## src/rtl/slave_pkg.sv

```systemverilog
// Shared constants and types for the slave_pack beat packer.
package slave_pkg;

    localparam int NUM_DEF   = 8;
    localparam int RATIO_DEF = 4;

    function automatic int cw_f(input int ratio);
        return $clog2(ratio + 1);
    endfunction

    typedef enum logic {
        EMPTY,
        FILL
    } fill_st_t;

endpackage

```

## src/rtl/pack_out_reg.sv

```systemverilog
// Output word register with valid/ready hold and a wrapping word counter.
module pack_out_reg
    import slave_pkg::*;
#(
    parameter int W  = 32,
    parameter int CW = 3
) (
    input  logic          clk,
    input  logic          rst,
    input  logic          load,
    input  logic [W-1:0]  load_data,
    input  logic [CW-1:0] load_bytes,
    input  logic          out_ready,
    output logic          out_valid,
    output logic [W-1:0]  data_out,
    output logic [CW-1:0] out_bytes,
    output logic [15:0]   word_cnt,
    output logic          free
);

    logic          valid_q, valid_d;
    logic [W-1:0]  data_q, data_d;
    logic [CW-1:0] bytes_q, bytes_d;
    logic [15:0]   word_cnt_q, word_cnt_d;

    assign free = !valid_q || out_ready;

    always_comb begin
        valid_d    = valid_q;
        data_d     = data_q;
        bytes_d    = bytes_q;
        word_cnt_d = word_cnt_q;
        if (valid_q && out_ready) begin
            valid_d    = 1'b0;
            word_cnt_d = word_cnt_q + 16'd1;
        end
        // A load in the drain cycle overrides the clear: back-to-back words
        if (load) begin
            valid_d = 1'b1;
            data_d  = load_data;
            bytes_d = load_bytes;
        end
    end

    always_ff @(posedge clk or posedge rst) begin
        if (rst) begin
            valid_q    <= 1'b0;
            data_q     <= '0;
            bytes_q    <= '0;
            word_cnt_q <= '0;
        end else begin
            valid_q    <= valid_d;
            data_q     <= data_d;
            bytes_q    <= bytes_d;
            word_cnt_q <= word_cnt_d;
        end
    end

    assign out_valid = valid_q;
    assign data_out  = data_q;
    assign out_bytes = bytes_q;
    assign word_cnt  = word_cnt_q;

endmodule

```

## src/rtl/slave_pack.sv

```systemverilog
// Packs RATIO little-endian NUM-bit beats into one word; flush emits a
// zero-padded partial word.
module slave_pack
    import slave_pkg::*;
#(
    parameter int NUM   = NUM_DEF,
    parameter int RATIO = RATIO_DEF,
    parameter int CW    = cw_f(RATIO)
) (
    input  logic                 clk,
    input  logic                 rst,
    input  logic                 valid,
    output logic                 ready,
    input  logic [NUM-1:0]       data_in,
    input  logic                 flush,
    output logic                 out_valid,
    input  logic                 out_ready,
    output logic [NUM*RATIO-1:0] data_out,
    output logic [CW-1:0]        out_bytes,
    output logic [15:0]          word_cnt
);

    localparam int W = NUM * RATIO;

    logic [W-1:0]  acc_q, acc_d, acc_w;
    logic [CW-1:0] cnt_q, cnt_d, cnt_w;
    logic          flush_pend_q, flush_pend_d;
    logic          free, xfer, last, complete, flush_take;
    logic          load;
    logic [W-1:0]  load_data;
    logic [CW-1:0] load_bytes;
    fill_st_t      st;

    assign st    = (cnt_q == '0) ? EMPTY : FILL;
    assign last  = (cnt_q == CW'(RATIO - 1));
    assign ready = !flush_pend_q && (!last || free);
    assign xfer  = valid && ready;

    assign complete   = xfer && last;
    assign flush_take = flush && (cnt_q != '0 || xfer) && !complete;

    always_comb begin
        acc_w = acc_q;
        cnt_w = cnt_q;
        if (xfer) begin
            acc_w[int'(cnt_q)*NUM +: NUM] = data_in;
            cnt_w = cnt_q + CW'(1);
        end
    end

    always_comb begin
        acc_d        = acc_q;
        cnt_d        = cnt_q;
        flush_pend_d = flush_pend_q;
        load         = 1'b0;
        load_data    = '0;
        load_bytes   = '0;
        // ready already guarantees a free output for the completing beat
        if (complete) begin
            load       = 1'b1;
            load_data  = acc_w;
            load_bytes = CW'(RATIO);
            acc_d      = '0;
            cnt_d      = '0;
        end else if (flush_pend_q) begin
            if (free) begin
                load         = 1'b1;
                load_data    = acc_q;
                load_bytes   = cnt_q;
                acc_d        = '0;
                cnt_d        = '0;
                flush_pend_d = 1'b0;
            end
        end else if (flush_take) begin
            if (free) begin
                load       = 1'b1;
                load_data  = acc_w;
                load_bytes = cnt_w;
                acc_d      = '0;
                cnt_d      = '0;
            end else begin
                acc_d        = acc_w;
                cnt_d        = cnt_w;
                flush_pend_d = 1'b1;
            end
        end else if (xfer) begin
            acc_d = acc_w;
            cnt_d = cnt_w;
        end
    end

    always_ff @(posedge clk or posedge rst) begin
        if (rst) begin
            acc_q        <= '0;
            cnt_q        <= '0;
            flush_pend_q <= 1'b0;
        end else begin
            acc_q        <= acc_d;
            cnt_q        <= cnt_d;
            flush_pend_q <= flush_pend_d;
        end
    end

    pack_out_reg #(
        .W  (W),
        .CW (CW)
    ) u_out (
        .clk        (clk),
        .rst        (rst),
        .load       (load),
        .load_data  (load_data),
        .load_bytes (load_bytes),
        .out_ready  (out_ready),
        .out_valid  (out_valid),
        .data_out   (data_out),
        .out_bytes  (out_bytes),
        .word_cnt   (word_cnt),
        .free       (free)
    );

    a_pend_has_data: assert property (
        @(posedge clk) disable iff (rst) flush_pend_q |-> st == FILL
    );

endmodule

```

## config.mk

```make
export PLATFORM = asap7
export DESIGN_NAME = slave_pack
export DESIGN_NICKNAME = d
export VERILOG_FILES = /design/src/rtl/slave_pkg.sv /design/src/rtl/pack_out_reg.sv /design/src/rtl/slave_pack.sv
export SDC_FILE = /design/constraint.sdc
export NUM_CORES = 1
export LEC_CHECK = 0
export BUFFER_PORTS_ARGS = -buffer_cell BUFx2_ASAP7_75t_R
export CAP_MARGIN = 20
export CELL_PAD_IN_SITES_DETAIL_PLACEMENT = 1
export CELL_PAD_IN_SITES_GLOBAL_PLACEMENT = 1
export CORE_MARGIN = 1.2
export CORE_UTILIZATION = 49
export CORNER = TC
export CTS_BUF_LIST = BUFx8_ASAP7_75t_R
export DETAILED_ROUTE_END_ITERATION = 10
export PLACE_DENSITY_LB_ADDON = 0.1
export SETUP_SLACK_MARGIN = 20.0
export SLEW_MARGIN = 20
export SYNTH_ARGS = -nofsm -noshare
export SYNTH_HDL_FRONTEND = slang
export SYNTH_SLANG_ARGS = --single-unit
```

## constraint.sdc

```tcl
# times in ps, capacitances in fF
create_clock -name clk -period 410 [get_ports clk]
set_clock_uncertainty 5 [all_clocks]
set_input_delay 82 -clock clk [delete_from_list [all_inputs] [get_ports clk]]
set_output_delay 82 -clock clk [all_outputs]
set_load 5 [all_outputs]
```

==> results of run 1 <==
==> layer usage <==
layer	up-vias	GRT usage, %
M1	1822	-
M2	2839	21.34
M3	290	17.47
M4	44	2.103
M5	0	2.966
M6	0	0
M7	-	0
==> logic make-up after synthesis <==
family | Yosys count | synth area share (%)
simple gates | 111 | 14.99
xor+xnor | 9 | 2.109
other cells | 1 | 0.06263
compound gates | 153 | 25.87
buf+inv | 106 | 9.207
flops | 88 | 47.77
==> sequential cells by signal (all words and copies together) (netlist names) <==
signal           count
u_out.word_cnt      16
u_out.out_valid      1
cnt_q                3
u_out.out_bytes      3
u_out.data_out      32
flush_pend_q         1
acc_q               32
==> where the power goes <==
part	switching [µW]	internal, µW	total [µW]
Combinational	437	279	716
Clock	89.9	88.2	178
Sequential	104	387	491
==> worst max path at each step <==
stage                                      from                    end  depth (start not counted)  slack [ps]
finish              u_out.out_valid$_DFFE_PP0P_                  ready                          4          34
CTS                        cnt_q[2]$_DFFE_PP0P_                  ready                          4          28
floorplan           u_out.out_valid$_DFFE_PP0P_  acc_q[10]$_DFFE_PP0P_                          8          87
detailed placement                    out_ready  acc_q[22]$_DFFE_PP0P_                          7          35
global route        u_out.out_valid$_DFFE_PP0P_                  ready                          4          25
global placement                      out_ready   acc_q[6]$_DFFE_PP0P_                          7          41
==> through the flow <==
step	util (%)	hold slack (ps)	total power [µW]
2_1_floorplan	-	50.19	1095
3_3_place_gp	57.21	52.74	1201
3_5_place_dp	57.21	53.33	1215
4_1_cts	58.85	49.80	1394
5_1_grt	59.04	47.43	1436
6_report	59.04	39.74	1385
==> placed cells by master (no fill, tap or decap), types with 8 or more instances in the layout <==
cell          n
OR3x1        35
OAI22x1      24
TIEHIx1      88
INVx1        71
BUFx8        10
OA21x2       15
AO21x1       22
AND4x1       16
BUFx3        14
AOI21x1      38
OA211x2      36
DFFASRHQNx1  88
NAND2x1      15
AND2x2       16
BUFx2        65
NOR2x1        8
==> cell type report <==
class,count,area (µm²),share of cell area [%]
flip-flops and latches,88,33.36,40.97
clock inverters,6,0.4228,0.5192
multi-input cells,273,30.01,36.85
clock buffers,10,1.750,2.149
repair buffers,82,6.401,7.860
tie cells,88,3.849,4.727
inverters,71,3.135,3.850
well taps,86,2.508,3.080
==> worst max-delay path, stage by stage, from the launching register on <==
cell and delay, ps:
DFFASRHQNx1 63, OR2x2 42, OR4x1 66, AND2x2 34, BUFx2 27
==> repair_timing <==
action / CTS / global route
hold buffers: 0 / 0
setup buffers: 1 / 3
cloned: 0 / 0
setup endpoints to repair: 1 / 1
resized for setup: 0 / 0
==> out/summary.txt, run 1 <==
Flops & latches, synth: 88
DP Area: 78.91 µm²
Placed Cells: 684
Share of the synthesized area in the top cell type: 47.77%
Post-synth ARST share: 100.0%
Vias in the first global route: 4664
CTS clk-pin slew, worst paths: 18 ps
Die Y: 14.34 µm
Measured slew at the worst slew-check pin: 174.9 ps
Final hold viol count: 0
Final slew viol count: 0
DRT Wirelength: 1.494 mm
H-tree depth: 3
Arrival time at the worst endpoint: 289 ps
Via density per instance: 7.095
Crit path kind: register to primary output
Worst EP required: 323 ps
Top routing layer in use: M5
Filler cell count: 1001
Pre-CTS setup slack: 34.91 ps
CTS tree: done
RR Startpoint: flush_pend_q$_DFFE_PP0N_
Most frequent cells after synthesis: 88 x DFFASRHQNx1, 71 x INVx1, 38 x AOI21x1
Seq/Total Area, Yosys: 47.77%
Detailed Routing Iterations Pass 1: 4
Post-DP HPWL: 1.080 mm
Synth Flop Type: DFFASRHQNx1
Post-Synthesis Cells: 468
Maximum clock path buffer count: 2
CORE AREA: 137.9 µm²
Worst relative slew slack: 45.35%
Average wire per standard cell: 2.122 µm
Post-synth cell types: 32
Antenna Nets Post-Route: 0
Synth Warn #: 1
Crit path max fanout: 10
M3 wire len: 740 µm
RSZ-0062 raised after global routing: no
Setup TNS: 0 ps
Final min period: 376.2 ps
Layout area overhead: 16.60%
Vias: 4995
# IOs: 66
FP Rows: 43
Worst r2r path cells: 6
R2r setup slk: 43 ps
Avg Inst Size Synth: 0.1492 µm²
Hold WC Path Type: primary input to async pin
ANT cells: 0
Die X: 14.34 µm
Initial core utilization: 50.63%
M2 Wirelength: 581 µm
CTS buffer count: 9
Largest cells by area after synthesis: DFFASRHQNx1 48%, AOI21x1 6.3%, OA211x2 6.0%
MaxCap Viol Count: 0
Fin nets: 626
Outcome: finished clean
Total track usage: 8.940%
M4 WL: 129 µm
Pwr Density: 17000 nW/µm²
P_leak: 0.05075 µW
Top-count cell post-synth: DFFASRHQNx1
Period utilization: 91.75%
R2r endpoint: acc_q[18]$_DFFE_PP0P_
Buffers on Ports: 65
First-pass GRT wire length: 2.394 mm
Drt first-iter violations: 105
Clock sink total: 88
DRC viols: 0
Final setup vio count: 0
Share of layout cells above drive strength 1: 28.96%
Final cell count without fillers: 704
Crit. End Element: primary output
Largest net degree at the start of global routing: 46
Peak VDD IR: 5624 µV
Max Freq: 2658 MHz
Total grt overflow: 0
Clock latency on the worst-skew pair: 55 ps
Synth area leader: DFFASRHQNx1
Synth Cell Area: 69.84 µm²
Final Wtd Congestion: 0.5678
Die area: 205.6 µm²
Critical path launch point type: register
Final worst-path setup slack: 33.84 ps
Root buf cell: BUFx8
Final non-filler cell area: 81.43 µm²
Power figures use the tool's default switching activity.
==> inputs of run 2 (changes only) <==
- GPL_TIMING_DRIVEN: unset -> 0
==> run 2 against run 1 <==
Effect of this change:
- largest power group unchanged
- maximum frequency up 1.4%
- largest cell class unchanged
- non-clock buffer count up 20
- critical path depth up 2
- clock power increased by 5%
- utilization rose by 1.8 points
- combinational power up 7.0%
- sequential power fell by 2%
==> out/summary.txt, run 2 (synthesis gave the netlist of run 1 again) <==
Top Family by Delay on Critical Path: simple AND/OR/NAND/NOR gates
Crit. End Element: primary output
Final non-filler cell area: 83.89 µm²
Fin nets: 646
M3 wire len: 814 µm
Final slew viol count: 0
Vias: 5147
Initial core utilization: 50.63%
Root buf cell: BUFx8
M2 Wirelength: 599 µm
Critical path launch point type: register
MaxCap Viol Count: 0
Die area: 205.6 µm²
Final worst-path setup slack: 39.13 ps
Die Y: 14.34 µm
CTS clk-pin slew, worst paths: 17 ps
Pre-CTS setup slack: 43.07 ps
Tot Pwr: 1436 µW
CORE AREA: 137.9 µm²
Final Wtd Congestion: 0.5732
M4 WL: 135 µm
CTS buffer count: 9
Post-DP HPWL: 1.189 mm
CP Cell Sequence: OR2x2 > BUFx6f > OR4x1 > BUFx6f > AND2x2 > BUFx2
Via density per instance: 7.109
Arrival time at the worst endpoint: 284 ps
Worst EP required: 323 ps
Clock latency on the worst-skew pair: 55 ps
DP Area: 81.49 µm²
FF/Latch Area: 33.36 µm²
Commonest cells after routing, fill and taps aside: 90 x BUFx2, 88 x DFFASRHQNx1, 88 x TIEHIx1
Worst relative slew slack: 68.55%
Pwr Density: 17110 nW/µm²
Most frequent CP cell: BUFx6f
Largest net degree at the start of global routing: 36
FP Rows: 43
Peak VDD IR: 6089 µV
DRC viols: 0
Share of layout cells above drive strength 1: 31.19%
CTS tree: done
Crit path max fanout: 10
Hold WC Path Type: primary input to async pin
Outcome: finished clean
Total track usage: 9.594%
Hold Buf Count CTS: 0
Filler cell count: 1024
Average wire per standard cell: 2.198 µm
Maximum clock path buffer count: 2
Measured slew at the worst slew-check pin: 100.6 ps
Final hold viol count: 0
Vias in the first global route: 4870
P_leak: 0.05396 µW
Period utilization: 90.46%
CP bufs+invs: 3
Layout area overhead: 20.13%
Die X: 14.34 µm
Max incr delay on CP: 62 ps
Setup TNS: 0 ps
Clock sink total: 88
Antenna Nets Post-Route: 0
Total grt overflow: 0
RSZ-0062 raised after global routing: no
First-pass GRT wire length: 2.550 mm
DRT Wirelength: 1.591 mm
H-tree depth: 3
# IOs: 66
Buffers on Ports: 64
Max Freq: 2696 MHz
Final min period: 370.9 ps
Crit path kind: register to primary output
Multi-input logic area: 30.01 µm²
Drt first-iter violations: 116
Fin util: 60.82%
Slowest CP cell: DFFASRHQNx1
Final setup vio count: 0
ANT cells: 0
Detailed Routing Iterations Pass 1: 4
Most common cell after layout, fill and taps aside: BUFx2
-- run 2: changes by cell type in the layout (fill, tap and decap cells not counted), sizes merged --
cell | previous run | this run
BUF | 92 | 114
INV | 77 | 75
-- run 2: worst paths after layout --
check                      slack (ps)                      startpoint                             end  cells past startpoint
max                                39     u_out.out_valid$_DFFE_PP0P_                           ready                      6
max in group asynchronous         279                             rst           acc_q[19]$_DFFE_PP0P_                      3
min in group clk                   52  u_out.data_out[26]$_DFFE_PP0P_  u_out.data_out[26]$_DFFE_PP0P_                      1
max reg2reg                        72        flush_pend_q$_DFFE_PP0N_           acc_q[16]$_DFFE_PP0P_                      8
min                                40                             rst  u_out.data_out[26]$_DFFE_PP0P_                      2
min reg2reg                        52  u_out.data_out[26]$_DFFE_PP0P_  u_out.data_out[26]$_DFFE_PP0P_                      1
-- run 2: per-stage QoR --
step           cells  hold slack [ps]
6_report         724            40.14
5_1_grt          724            40.46
4_1_cts          724            40.64
3_5_place_dp     707            52.65
3_3_place_gp     705            52.59
2_1_floorplan    555            50.19
-- run 2: report_power, final --
| part | internal (µW) | total (µW) | switching (µW) |
|---|---|---|---|
| clock network | 101 | 187 | 86.3 |
| registers | 387 | 482 | 95.3 |
| logic | 308 | 766 | 458 |
-- run 2: cell type report --
cell class | count | share of cell area, %
Tie cell | 88 | 4.588
Sequential cell | 88 | 39.76
Buffer | 35 | 3.962
Timing Repair Buffer | 67 | 6.430
Tap cell | 86 | 2.989
Clock inverter | 4 | 0.2607
Clock buffer | 12 | 2.503
Multi-Input combinational cell | 273 | 35.77
Inverter | 71 | 3.737
-- run 2: layer usage --
layer,GRT usage [%],up-vias
M1,-,1863
M2,21.90,2932
M3,19.97,304
M4,2.369,46
M5,2.531,2
M6,0,0
M7,0,-
-- run 2: what timing repair did --
item | 4_1_cts | 5_1_grt
resized for setup | 0 | 0
setup endpoints to repair | 1 | 0
setup buffers | 1 | 0
hold endpoints to repair | 0 | 0
==> inputs of run 3 (changes only) <==
- CORE_MARGIN: 1.2 -> 2.5
- clock period: 410 -> 370 ps (I/O delays scaled with it)
==> run 3 against run 2 <==
Effect of this change:
- setup slack worse by 11 ps
- clock-buffer cell count stayed put
- combinational power is 12% higher
- flip-flop and latch count stayed put
- critical path depth stayed put
- register-to-register slack worse by 40 ps
- final cell count is 0.14% higher
- sequential share of layout area is 0.14 points lower
- hold slack worse by 12 ps
- non-clock buffer count is 3 higher
- utilization is 0.21 points higher
- clock power is 8% higher
==> out/summary.txt, run 3 (synthesis gave the netlist of run 1 again) <==
Measured slew at the worst slew-check pin: 87.16 ps
Drt first-iter violations: 129
Filler cell count: 982
Multi-input logic area: 30.06 µm²
Worst relative slew slack: 72.76%
Average wire per standard cell: 2.270 µm
CORE AREA: 137.9 µm²
Die Y: 16.94 µm
Fin util: 61.04%
RR Startpoint: u_out.out_valid$_DFFE_PP0P_
Hold WC Path Type: primary input to async pin
Outcome: finished clean
Critical path launch point type: register
CTS tree: done
Buffers on Ports: 64
Largest net degree at the start of global routing: 34
ANT cells: 0
RSZ-0062 raised after global routing: yes
MaxCap Viol Count: 0
Final min period: 341.7 ps
R2r endpoint: acc_q[2]$_DFFE_PP0P_
Pwr Density: 18960 nW/µm²
Total track usage: 6.995%
CP endpoint: ready
P_leak: 0.05469 µW
M3 wire len: 834 µm
First-pass GRT wire length: 2.595 mm
Hold Buf Count CTS: 0
Root buf cell: BUFx8
Worst r2r path cells: 9
Setup crit start: u_out.out_valid$_DFFE_PP0P_
DRT Wirelength: 1.646 mm
Worst EP required: 291 ps
Crit. End Element: primary output
Final worst-path setup slack: 28.30 ps
Placed Cells: 707
FP Rows: 43
R2r setup slk: 31 ps
Peak VDD IR: 6894 µV
Final Wtd Congestion: 0.5784
M4 WL: 155 µm
Final cell count without fillers: 725
Maximum clock path buffer count: 2
Period utilization: 92.35%
Pre-CTS setup slack: 13.46 ps
Via density per instance: 7.028
Detailed Routing Iterations Pass 1: 4
Final setup vio count: 0
# IOs: 66
Antenna Nets Post-Route: 0
Clock sink total: 88
Total grt overflow: 0
CTS clk-pin slew, worst paths: 17 ps
Die area: 286.9 µm²
Max Freq: 2927 MHz
FF/Latch Area: 33.36 µm²
CTS buffer count: 9
M2 Wirelength: 608 µm
Final slew viol count: 0
Clock latency on the worst-skew pair: 55 ps
Crit path max fanout: 7
Final hold viol count: 0
Vias in the first global route: 4824
Vias: 5095
Die X: 16.94 µm
Post-DP HPWL: 1.247 mm
Crit path kind: register to primary output
Fin nets: 649
Arrival time at the worst endpoint: 263 ps
Initial core utilization: 50.63%
Commonest cells after routing, fill and taps aside: 88 x DFFASRHQNx1, 88 x TIEHIx1, 87 x BUFx2
Layout area overhead: 20.54%
Share of layout cells above drive strength 1: 31.14%
DRC viols: 0
H-tree depth: 3
## run 3: metal layers
metal | up-vias | share of wire, % | global-route usage [%]
M1 | 1867 | - | -
M2 | 2923 | 37 | 15.18
M5 | 0 | 2.9 | 1.923
M4 | 47 | 9.4 | 2.499
M7 | - | 0 | 0
M3 | 258 | 51 | 14.39
M6 | 0 | 0 | 0
## run 3: power by group
group	switching, µW	internal (µW)
sequential	105	429
combinational	513	346
clock	91.4	111
total	710	886
## run 3: area by class of cell
type	instances	share of cell area, %
repair buffers	70	6.806
plain buffers	35	3.983
tie cells	88	4.572
multi-input cells	273	35.71
well taps	86	2.979
inverters	71	3.724
flip-flops and latches	88	39.63
clock buffers	12	2.494
clock inverters	2	0.1039
## run 3: through the flow
step	TNS [ps]	total power, µW	hold WS (ps)	area [µm²]
after CTS	0	1599	28.56	83.89
after floorplan	0	1213	50.19	73.64
after detailed placement	0	1396	52.43	81.49
after global placement	-1864	1379	52.53	80.82
final	0	1596	28.52	84.18
after global routing	0	1656	27.97	84.18
## run 3: critical path, stage by stage, from the launching register on
cell         delay (ps)
DFFASRHQNx1          61
OR2x2                29
BUFx6f               19
OR4x1                41
BUFx6f               20
AND2x4               17
BUFx6f               18
## run 3: how the worst min path moves through the flow
stage	startpoint	slack, ps	to
after CTS	rst	29	u_out.data_out[28]$_DFFE_PP0P_
after floorplan	u_out.out_bytes[0]$_DFFE_PP0P_	50	u_out.out_bytes[0]$_DFFE_PP0P_
after global routing	rst	28	u_out.data_out[25]$_DFFE_PP0P_
final	rst	29	u_out.data_out[25]$_DFFE_PP0P_
after detailed placement	u_out.out_bytes[1]$_DFFE_PP0P_	52	u_out.out_bytes[1]$_DFFE_PP0P_
after global placement	u_out.out_bytes[1]$_DFFE_PP0P_	53	u_out.out_bytes[1]$_DFFE_PP0P_
## run 3: repair_timing
action | 4_1_cts | 5_1_grt
pin swaps | 1 | 2
setup endpoints to repair | 1 | 7
gates resized for setup | 2 | 4
setup buffers | 2 | 2
